--- config.mk ---
export PLATFORM = ihp-sg13g2
export DESIGN_NAME = axis_width_upsizer_flat
export DESIGN_NICKNAME = d
export VERILOG_FILES = /design/src/rtl/axis_pkg.sv /design/src/rtl/axis_width_upsizer_if.sv /design/src/rtl/axis_width_upsizer.sv /design/src/flat_wrapper.sv
export SDC_FILE = /design/constraint.sdc
export NUM_CORES = 1
export LEC_CHECK = 0
export BUFFER_PORTS_ARGS = -buffer_cell sg13g2_buf_2
export CAP_MARGIN = 30
export CORE_MARGIN = 20
export CORE_UTILIZATION = 58
export DETAILED_ROUTE_END_ITERATION = 6
export GPL_ROUTABILITY_DRIVEN = 0
export GPL_TIMING_DRIVEN = 0
export PLACE_DENSITY_LB_ADDON = 0.1
export RECOVER_POWER = 50
export SYNTH_ARGS = -nofsm -noshare
export SYNTH_HDL_FRONTEND = slang
export SYNTH_SLANG_ARGS = --single-unit
--- constraint.sdc ---
create_clock -name wclk -period 1.55 [get_ports wclk]
set_input_delay 0.0775 -clock wclk [delete_from_list [all_inputs] [get_ports wclk]]
set_output_delay 0.0775 -clock wclk [all_outputs]
set_load 0.05 [all_outputs]
--- src/rtl/axis_pkg.sv ---
// Shared AXI-Stream helpers: clog2, keep-width derivation, lane-index width
// and the one-entry output register state encoding.
package axis_pkg;

    function automatic int clog2(input int value);
        int r;
        r = 0;
        while ((1 << r) < value) r++;
        return r;
    endfunction

    function automatic int keep_width(input int data_width);
        return data_width / 8;
    endfunction

    // A one-lane accumulator still needs a 1-bit index to stay a legal vector.
    function automatic int lane_width(input int ratio);
        return (ratio > 1) ? clog2(ratio) : 1;
    endfunction

    localparam int DEFAULT_RATIO  = 4;
    localparam int DEFAULT_LANE_W = lane_width(DEFAULT_RATIO);

    typedef enum logic {
        EMPTY = 1'b0,
        FULL  = 1'b1
    } out_state_t;

endpackage

--- src/rtl/axis_width_upsizer_if.sv ---
// AXI-Stream bus bundle used for both the narrow and the wide side of the upsizer.
interface axis_width_upsizer_if #(
    parameter int DATA_W = 8
);
    import axis_pkg::*;

    localparam int KEEP_W = keep_width(DATA_W);

    logic [DATA_W-1:0] tdata;
    logic [KEEP_W-1:0] tkeep;
    logic              tvalid;
    logic              tready;
    logic              tlast;

    modport master (output tdata, tkeep, tvalid, tlast, input tready);
    modport slave  (input tdata, tkeep, tvalid, tlast, output tready);

endinterface

--- src/rtl/axis_width_upsizer.sv ---
// Packs RATIO narrow AXIS beats into one wide registered beat, flushing early on tlast.
// Optional AXIS_WIDTH_UPSIZER_PKT_CNT_EN adds a 32-bit wrapping packet counter output.
module axis_width_upsizer
    import axis_pkg::*;
#(
    parameter int S_DATA_WIDTH = 8,
    parameter int RATIO        = 4
) (
    input  logic                   wclk,
    input  logic                   wrst_n,
    axis_width_upsizer_if.slave    s,
`ifdef AXIS_WIDTH_UPSIZER_PKT_CNT_EN
    output logic [31:0]            pkt_cnt,
`endif
    axis_width_upsizer_if.master   m
);

    localparam int M_DATA_WIDTH = S_DATA_WIDTH * RATIO;
    localparam int S_KEEP_W     = keep_width(S_DATA_WIDTH);
    localparam int M_KEEP_W     = keep_width(M_DATA_WIDTH);
    localparam int LANE_W       = lane_width(RATIO);

    logic [LANE_W-1:0]                     lane;
    logic [RATIO-1:0][S_DATA_WIDTH-1:0]    acc_data;
    logic [RATIO-1:0][S_KEEP_W-1:0]        acc_keep;
    logic [RATIO-1:0][S_DATA_WIDTH-1:0]    word_data;
    logic [RATIO-1:0][S_KEEP_W-1:0]        word_keep;

    logic [M_DATA_WIDTH-1:0]               data_p1;
    logic [M_KEEP_W-1:0]                   keep_p1;
    logic                                  last_p1;
    logic                                  vld_p1;

    out_state_t                            state;
    out_state_t                            state_next;

    logic                                  accept;
    logic                                  close;
    logic                                  pop;
    logic                                  last_lane;

    assign vld_p1    = (state == FULL);
    assign s.tready  = wrst_n & (~vld_p1 | m.tready);
    assign accept    = s.tvalid & s.tready;
    assign last_lane = (lane == LANE_W'(RATIO - 1));
    assign close     = accept & (last_lane | s.tlast);
    assign pop       = vld_p1 & m.tready;

    always_comb begin
        word_data = '0;
        word_keep = '0;
        for (int i = 0; i < RATIO; i++) begin
            if (LANE_W'(i) < lane) begin
                word_data[i] = acc_data[i];
                word_keep[i] = acc_keep[i];
            end else if (LANE_W'(i) == lane) begin
                word_data[i] = s.tdata;
                word_keep[i] = s.tkeep;
            end
        end
    end

    // Stage p0: narrow beats collect in the accumulator until the word closes.
    always_ff @(posedge wclk or negedge wrst_n) begin
        if (!wrst_n) begin
            lane     <= '0;
            acc_data <= '0;
            acc_keep <= '0;
        end else if (close) begin
            lane     <= '0;
            acc_data <= '0;
            acc_keep <= '0;
        end else if (accept) begin
            acc_data[lane] <= s.tdata;
            acc_keep[lane] <= s.tkeep;
            lane           <= lane + LANE_W'(1);
        end
    end

    always_comb begin
        state_next = state;
        case (state)
            EMPTY:   if (close) state_next = FULL;
            FULL:    if (pop && !close) state_next = EMPTY;
            default: state_next = EMPTY;
        endcase
    end

    always_ff @(posedge wclk or negedge wrst_n) begin
        if (!wrst_n) state <= EMPTY;
        else         state <= state_next;
    end

    // Stage p1: one-entry output register; a close can only happen when it is free or draining.
    always_ff @(posedge wclk or negedge wrst_n) begin
        if (!wrst_n) begin
            data_p1 <= '0;
            keep_p1 <= '0;
            last_p1 <= 1'b0;
        end else if (close) begin
            data_p1 <= word_data;
            keep_p1 <= word_keep;
            last_p1 <= s.tlast;
        end
    end

    assign m.tdata  = data_p1;
    assign m.tkeep  = keep_p1;
    assign m.tlast  = last_p1;
    assign m.tvalid = vld_p1;

`ifdef AXIS_WIDTH_UPSIZER_PKT_CNT_EN
    always_ff @(posedge wclk or negedge wrst_n) begin
        if (!wrst_n)             pkt_cnt <= '0;
        else if (pop && last_p1) pkt_cnt <= pkt_cnt + 32'd1;
    end
`endif

endmodule

--- src/flat_wrapper.sv ---
// flat-port wrapper written by rule: the top's interface ports become plain ports
module axis_width_upsizer_flat import axis_pkg::*;
#(
    parameter int S_DATA_WIDTH = 8,
    parameter int RATIO        = 4
)
  (wclk, wrst_n, s_tdata, s_tkeep, s_tvalid, s_tlast, s_tready, m_tdata, m_tkeep, m_tvalid, m_tlast, m_tready);
  axis_width_upsizer_if #(.DATA_W(8)) s_i ();
  axis_width_upsizer_if #(.DATA_W(32)) m_i ();
  input  logic wclk;
  input  logic wrst_n;
  input wire logic [$bits(s_i.tdata)-1:0] s_tdata;
  input wire logic [$bits(s_i.tkeep)-1:0] s_tkeep;
  input wire logic [$bits(s_i.tvalid)-1:0] s_tvalid;
  input wire logic [$bits(s_i.tlast)-1:0] s_tlast;
  output wire logic [$bits(s_i.tready)-1:0] s_tready;
  output wire logic [$bits(m_i.tdata)-1:0] m_tdata;
  output wire logic [$bits(m_i.tkeep)-1:0] m_tkeep;
  output wire logic [$bits(m_i.tvalid)-1:0] m_tvalid;
  output wire logic [$bits(m_i.tlast)-1:0] m_tlast;
  input wire logic [$bits(m_i.tready)-1:0] m_tready;
  assign s_i.tdata = s_tdata;
  assign s_i.tkeep = s_tkeep;
  assign s_i.tvalid = s_tvalid;
  assign s_i.tlast = s_tlast;
  assign s_tready = s_i.tready;
  assign m_tdata = m_i.tdata;
  assign m_tkeep = m_i.tkeep;
  assign m_tvalid = m_i.tvalid;
  assign m_tlast = m_i.tlast;
  assign m_i.tready = m_tready;
  axis_width_upsizer #(.S_DATA_WIDTH(S_DATA_WIDTH), .RATIO(RATIO)) u_core (.wclk(wclk), .wrst_n(wrst_n), .s(s_i), .m(m_i));
endmodule
==> impl_metrics.py, run 1 <==
metrics = {
    "placed_design": {
        "placed_area_um2": 6610,
        "preCtsSetupSlack_ps": -114,
        "dpl.hpwl_um": 10600,
        "io_buffers": 52,
    },
    "clocking": {
        "postCtsResizedCells": 0,
        "clk_transition_reported_paths_ps": 30,
        "post-cts-setup-buffer-count": 0,
        "cts_max_path_buffers": 2,
        "clockRootBuffer": "buf_4",
        "cts_tree": "done",
        "cts_buffers": 17,
        "cts.htree.levels": 4,
        "cts.sinks": 67,
        "hold_buffers": 10,
        "worstSkewPairLatency_ps": 340,
    },
    "power_and_ir_drop": {
        "vdd_ir_drop_max_mv": 7.28,
        "power_density_nw_per_um2": 756,
        "leakage_nw": 191,
    },
    "finish": {
        "fin_nets": 486,
        "utilization": 0.760,
        "drive_gt1_frac": 0.155,
        "final.fill_count": 435,
        "antennaDiodeCount": 0,
        "fin_area_um2": 7200,
        "area_growth_pct": 22.8,
    },
    "global_route": {
        "grt_pass1_wl_um": 20400,
        "grt_overflow": 0,
        "grt_start_max_net_pins": 17,
        "track_usage": 0.0959,
        "grt_pass1_vias": 3047,
        "antenna_found_initial": 0,
    },
    "logic_synthesis": {
        "synth-main-ff-cell": "dfrbpq_1",
        "avgSynthCellArea_um2": 16.6,
        "synth.most_common_cell": "o21ai_1",
        "netlist_area_um2": 5870,
        "synth.largest_area_cell": "dfrbpq_1",
        "synth_common_cells": "o21ai_1 (84), dfrbpq_1 (67), nand2_1 (57)",
        "ys_warn_count": 1,
        "muxShareOfSynthArea": 0,
        "netlist_instances": 353,
        "synth_compound_area_frac": 0.163,
        "synth_fp_nets": 367,
        "synth.top_cells.by_area": "dfrbpq_1 (56%), o21ai_1 (13%), nand2_1 (7.1%), nand3_1 (3.4%), nor2b_1 (2.9%)",
        "synth-seq-cells": 67,
        "ys_types": 24,
        "synth_xor_area_frac": 0,
        "synth_top_area_frac": 0.560,
        "synth_comb_area_leader": "simple AND/OR/NAND/NOR gates",
        "synth-simple-area-share": 0.206,
        "synth_seq_area_share": 0.560,
    },
    "floorplanning": {
        "start_util": 0.619,
        "nWellTaps": 0,
        "die_y_um": 141,
        "die_area_um2": 19800,
        "num_rows": 25,
        "io_pins": 53,
        "coreArea_um2": 9480,
        "chipWidth_um": 141,
    },
    "timing": {
        "rsz0062_at_grt": "false",
        "drv_fanout": 1,
        "hold_viol_final": 0,
        "fin_crit_ps": 1450,
        "period_share": 0.932,
        "setup_viol": 0,
        "worst_pin_slew_ps": 265,
        "setup_tns_ps": 0,
        "drv_slew": 0,
        "worst_slack_ps": 105,
        "fin_skew_ps": 6.69,
        "max_freq_ghz": 0.692,
        "maxSlewHeadroom": 0.894,
    },
    "setup_path": {
        "critPathMaxFanout": 8,
        "cp_top_family": "buffers and inverters",
        "crit_path_start_kind": "flip-flop",
        "cp_data_required_time_ps": 1760,
        "cp.arrival_ps": 1650,
        "rrSetupSlack_ps": 100,
        "cp_cell_sequence": "buf_8 > a21o_1 > nand3_1 > buf_8 > buf_1 > buf_4 > buf_1 > nand2_1 > o21ai_1",
        "cp_slowest_cell": "buf_1",
        "cp-end-kind": "flip-flop",
        "timing.critical_path.buf_inv": 5,
        "cpPeakStageDelay_ps": 230,
        "cp-startpoint": "u_core.lane[1]",
        "regToRegStartpoint": "u_core.lane[1]",
        "crit_type": "reg2reg",
    },
    "detailed_routing": {
        "vias": 3011,
        "drt_first_pass_iters": 5,
        "drtIter0Drc": 216,
        "ant_nets": 0,
        "wl_um": 13600,
        "routedWlPerCell_um": 28.1,
        "drcViolationCount": 0,
        "vias_per_cell": 6.23,
    },
    "worst_hold_path": {
        "hold_class": "in2reg",
        "worstHoldStart": "s_tlast",
    },
    "run_status": {
        "status": "finished with violations",
        "violations": "fanout limit",
    },
    "job": {
        "cap_viol_max_count": 0,
    },
}
[cell families after synthesis]
family,Yosys count
AO/OA/AOI/OAI,104
buffers and inverters,37
flip-flops,67
AND/OR/NAND/NOR,145
[report_power, final]
| part | switching [mW] | internal, mW | total, mW |
|---|---|---|---|
| Clock | 0.503 | 0.803 | 1.31 |
| Sequential | 0.123 | 2.83 | 2.95 |
| Combinational | 0.786 | 0.405 | 1.19 |
| Total | 1.41 | 4.03 | 5.45 |
[metrics by stage]
stage	hold WS, ps	total power [mW]	cells
2_1_floorplan	175	3.74	353
3_3_place_gp	271	4.08	405
3_5_place_dp	276	4.16	443
4_1_cts	16.3	5.47	483
5_1_grt	33.2	5.63	483
6_report	29.1	5.45	483
[per-layer routing]
layer / GRT usage / share of wire / routed length [um] / up-vias
Metal5: 0 / 0.0018 / 24 / -
Metal4: 0.00429 / 0.073 / 988 / 6
Metal3: 0.152 / 0.45 / 6070 / 131
Metal2: 0.238 / 0.48 / 6500 / 1384
Metal1: - / - / - / 1490
[worst reg2reg max path, stage by stage, from the launching register on]
cell and delay, ps:
dfrbpq_1 190, buf_8 90, a21o_1 110, nand3_1 70, buf_8 90, buf_1 230, buf_4 190, buf_1 210
nand2_1 110, o21ai_1 50
[registers in the layout (all words and copies together), names as in the netlist]
name	cells
u_core.acc_keep	3
u_core.m.tlast	1
u_core.m.tdata	32
u_core.m.tkeep	4
u_core.m.tvalid	1
u_core.acc_data	24
u_core.lane	2
[final timing paths]
| path | to | cells after the start |
|---|---|---|
| setup / recovery | u_core.m.tdata[23] | 9 |
| hold / removal | u_core.acc_data[15] | 4 |
| setup reg to reg | u_core.m.tdata[23] | 9 |
| hold reg to reg | u_core.m.tdata[29] | 2 |
| max in group asynchronous | u_core.m.tdata[13] | 3 |
| min in group asynchronous | u_core.acc_data[4] | 3 |
[cell usage in the layout, fill, tap and decap left out, drive strengths merged]
cell         count
a21o             2
a21oi           15
a22oi            3
and2            13
buf            134
dfrbpq          67
dlygate4sd3     10
inv             23
nand2           58
nand2b          10
nand3           22
nand3b           2
nor2            14
nor2b           19
nor3             6
o21ai           84
or2              1
[final cells by class]
type,count,area (um^2),area share
sequential,67,3280,0.456
clock buffer,17,392,0.0544
timing repair buffer,100,875,0.121
buffer,27,361,0.0501
clock inverter,13,70.8,0.00982
multi-input combinational,249,2170,0.301
inverter,10,56.2,0.00781
(Power assumes the default switching activity.)
==> inputs of run 2 (changes only) <==
Settings changed: CORE_UTILIZATION 58 to 61, HOLD_SLACK_MARGIN set to 0.05.
==> run 2 against run 1 <==
Net effect: the flow still finishes with violations (fanout limit); cell area grew 0.18%; critical path depth is the same; critical path type unchanged; sequential power is essentially flat; critical endpoint is now u_core.m.tdata[3]; largest power group unchanged.
==> impl_metrics.py, run 2 (same netlist as run 1, synthesis figures left out) <==
metrics = {
    "floorplanning": {
        "die_y_um": 138,
        "chipWidth_um": 138,
        "start_util": 0.637,
        "die_area_um2": 19100,
        "coreArea_um2": 9210,
        "num_rows": 25,
        "io_pins": 53,
        "nWellTaps": 0,
    },
    "finish": {
        "layout_common_cells": "o21ai_1 (84), dfrbpq_1 (67), buf_1 (62)",
        "largest_register_ffs": 32,
        "final.fill_count": 378,
        "ff_latch_area_um2": 3280,
        "multi_input_area_um2": 2170,
        "fin_area_um2": 7220,
        "drive_gt1_frac": 0.159,
        "fin_nets": 486,
        "antennaDiodeCount": 0,
        "layout_commonest_cell": "o21ai_1",
        "area_growth_pct": 23.0,
    },
    "detailed_routing": {
        "wl_um": 13500,
        "vias": 3016,
        "drtIter0Drc": 229,
        "routedWlPerCell_um": 28.0,
        "drt_first_pass_iters": 4,
        "drcViolationCount": 0,
        "ant_nets": 0,
        "vias_per_cell": 6.24,
    },
    "setup_path": {
        "crit_path_start_kind": "flip-flop",
        "regToRegStartpoint": "u_core.lane[1]",
        "cp.arrival_ps": 1530,
        "cp_data_required_time_ps": 1750,
        "critPathMaxFanout": 8,
        "worstRegToRegCells": 9,
        "cp-end-kind": "flip-flop",
        "cp-startpoint": "u_core.lane[1]",
        "crit_type": "reg2reg",
    },
    "worst_hold_path": {
        "holdPathStages": 5,
        "hold_class": "in2reg",
        "worstHoldStart": "s_tvalid",
    },
    "clocking": {
        "cts.sinks": 67,
        "cts_max_path_buffers": 2,
        "worstSkewPairLatency_ps": 340,
        "post-cts-setup-buffer-count": 0,
        "cts_buffers": 17,
        "clk_transition_reported_paths_ps": 30,
        "cts.htree.levels": 4,
        "cts_tree": "done",
        "clockRootBuffer": "buf_4",
    },
    "power_and_ir_drop": {
        "p_int_mw": 4.03,
        "vdd_ir_drop_max_mv": 7.85,
        "leakage_nw": 180,
        "switching_share": 0.258,
        "clock_power_share": 0.240,
        "p_switching_mw": 1.40,
        "seq_power_share": 0.542,
        "p_comb_frac": 0.218,
        "power_mw": 5.44,
        "power_density_nw_per_um2": 753,
    },
    "timing": {
        "drv_slew": 0,
        "setup_viol": 0,
        "fin_skew_ps": 4.12,
        "rsz0062_at_grt": "false",
        "hold_viol_final": 0,
        "worst_pin_slew_ps": 267,
        "maxSlewHeadroom": 0.894,
        "fin_crit_ps": 1330,
        "max_freq_ghz": 0.752,
        "worst_slack_ps": 220,
        "setup_tns_ps": 0,
        "drv_fanout": 1,
        "period_share": 0.858,
    },
    "job": {
        "cap_viol_max_count": 0,
    },
    "run_status": {
        "status": "finished with violations",
        "violations": "fanout limit",
    },
    "placed_design": {
        "io_buffers": 52,
        "preCtsSetupSlack_ps": -240,
        "dpl.hpwl_um": 10300,
        "placed_area_um2": 6610,
    },
    "global_route": {
        "grt_start_max_net_pins": 17,
        "grt_pass1_wl_um": 20500,
        "antenna_found_initial": 0,
        "grt_pass1_vias": 2975,
        "grt_overflow": 0,
        "track_usage": 0.0989,
    },
}
run 2: cell count changes in the layout (fill, tap and decap cells not counted), sizes merged:
cell         before  now
buf             134  133
dlygate4sd3      10   11
run 2: layout make-up:
class,count,area share
Sequential cell,67,0.455
Timing Repair Buffer,100,0.123
Buffer,27,0.0500
Clock buffer,17,0.0543
Clock inverter,13,0.00981
Inverter,10,0.00779
Multi-Input combinational cell,249,0.300
run 2: power groups by stage:
stage	Sequential, mW	Clock [mW]	Combinational, mW
finish	2.94	1.31	1.19
global route	2.96	1.38	1.27
CTS	2.94	1.32	1.21
detailed placement	2.97	0	1.18
global placement	2.95	0	1.11
floorplan	3.25	0	0.497
run 2: critical path, stage by stage (launching register included):
cell,delay [ps]
dfrbpq_1,180
buf_8,80
a21o_1,110
nand3_1,60
buf_8,80
buf_2,150
buf_4,140
buf_1,190
nand2_1,110
o21ai_1,60
run 2: timing repair:
action                     4_1_cts  5_1_grt
hold endpoints to repair        35        0
setup endpoints to repair        0        4
gates resized for setup          0        2
hold buffers                    11        0
run 2: routing by layer:
metal	share of wire	GRT usage	up-vias	routed length (um)
Metal1	-	-	1491	-
Metal2	0.47	0.255	1390	6420
Metal3	0.45	0.152	135	6160
Metal4	0.072	0.00122	0	973
Metal5	0	0	-	0
run 2: through the flow:
stage,util,hold slack [ps],instances
2_1_floorplan,-,175,353
3_3_place_gp,0.688,271,405
3_5_place_dp,0.717,275,442
4_1_cts,0.787,126,483
5_1_grt,0.784,170,483
6_report,0.784,163,483
run 2: worst paths after layout:
| check | to | slack [ps] |
|---|---|---|
| min in group asynchronous | u_core.m.tdata[8] | 170 |
| worst max-delay path | u_core.m.tdata[3] | 220 |
| worst min register to register | u_core.m.tdata[31] | 280 |
| max in group asynchronous | u_core.m.tdata[12] | 780 |
| worst max register to register | u_core.m.tdata[3] | 220 |
| worst min-delay path | u_core.acc_data[16] | 160 |
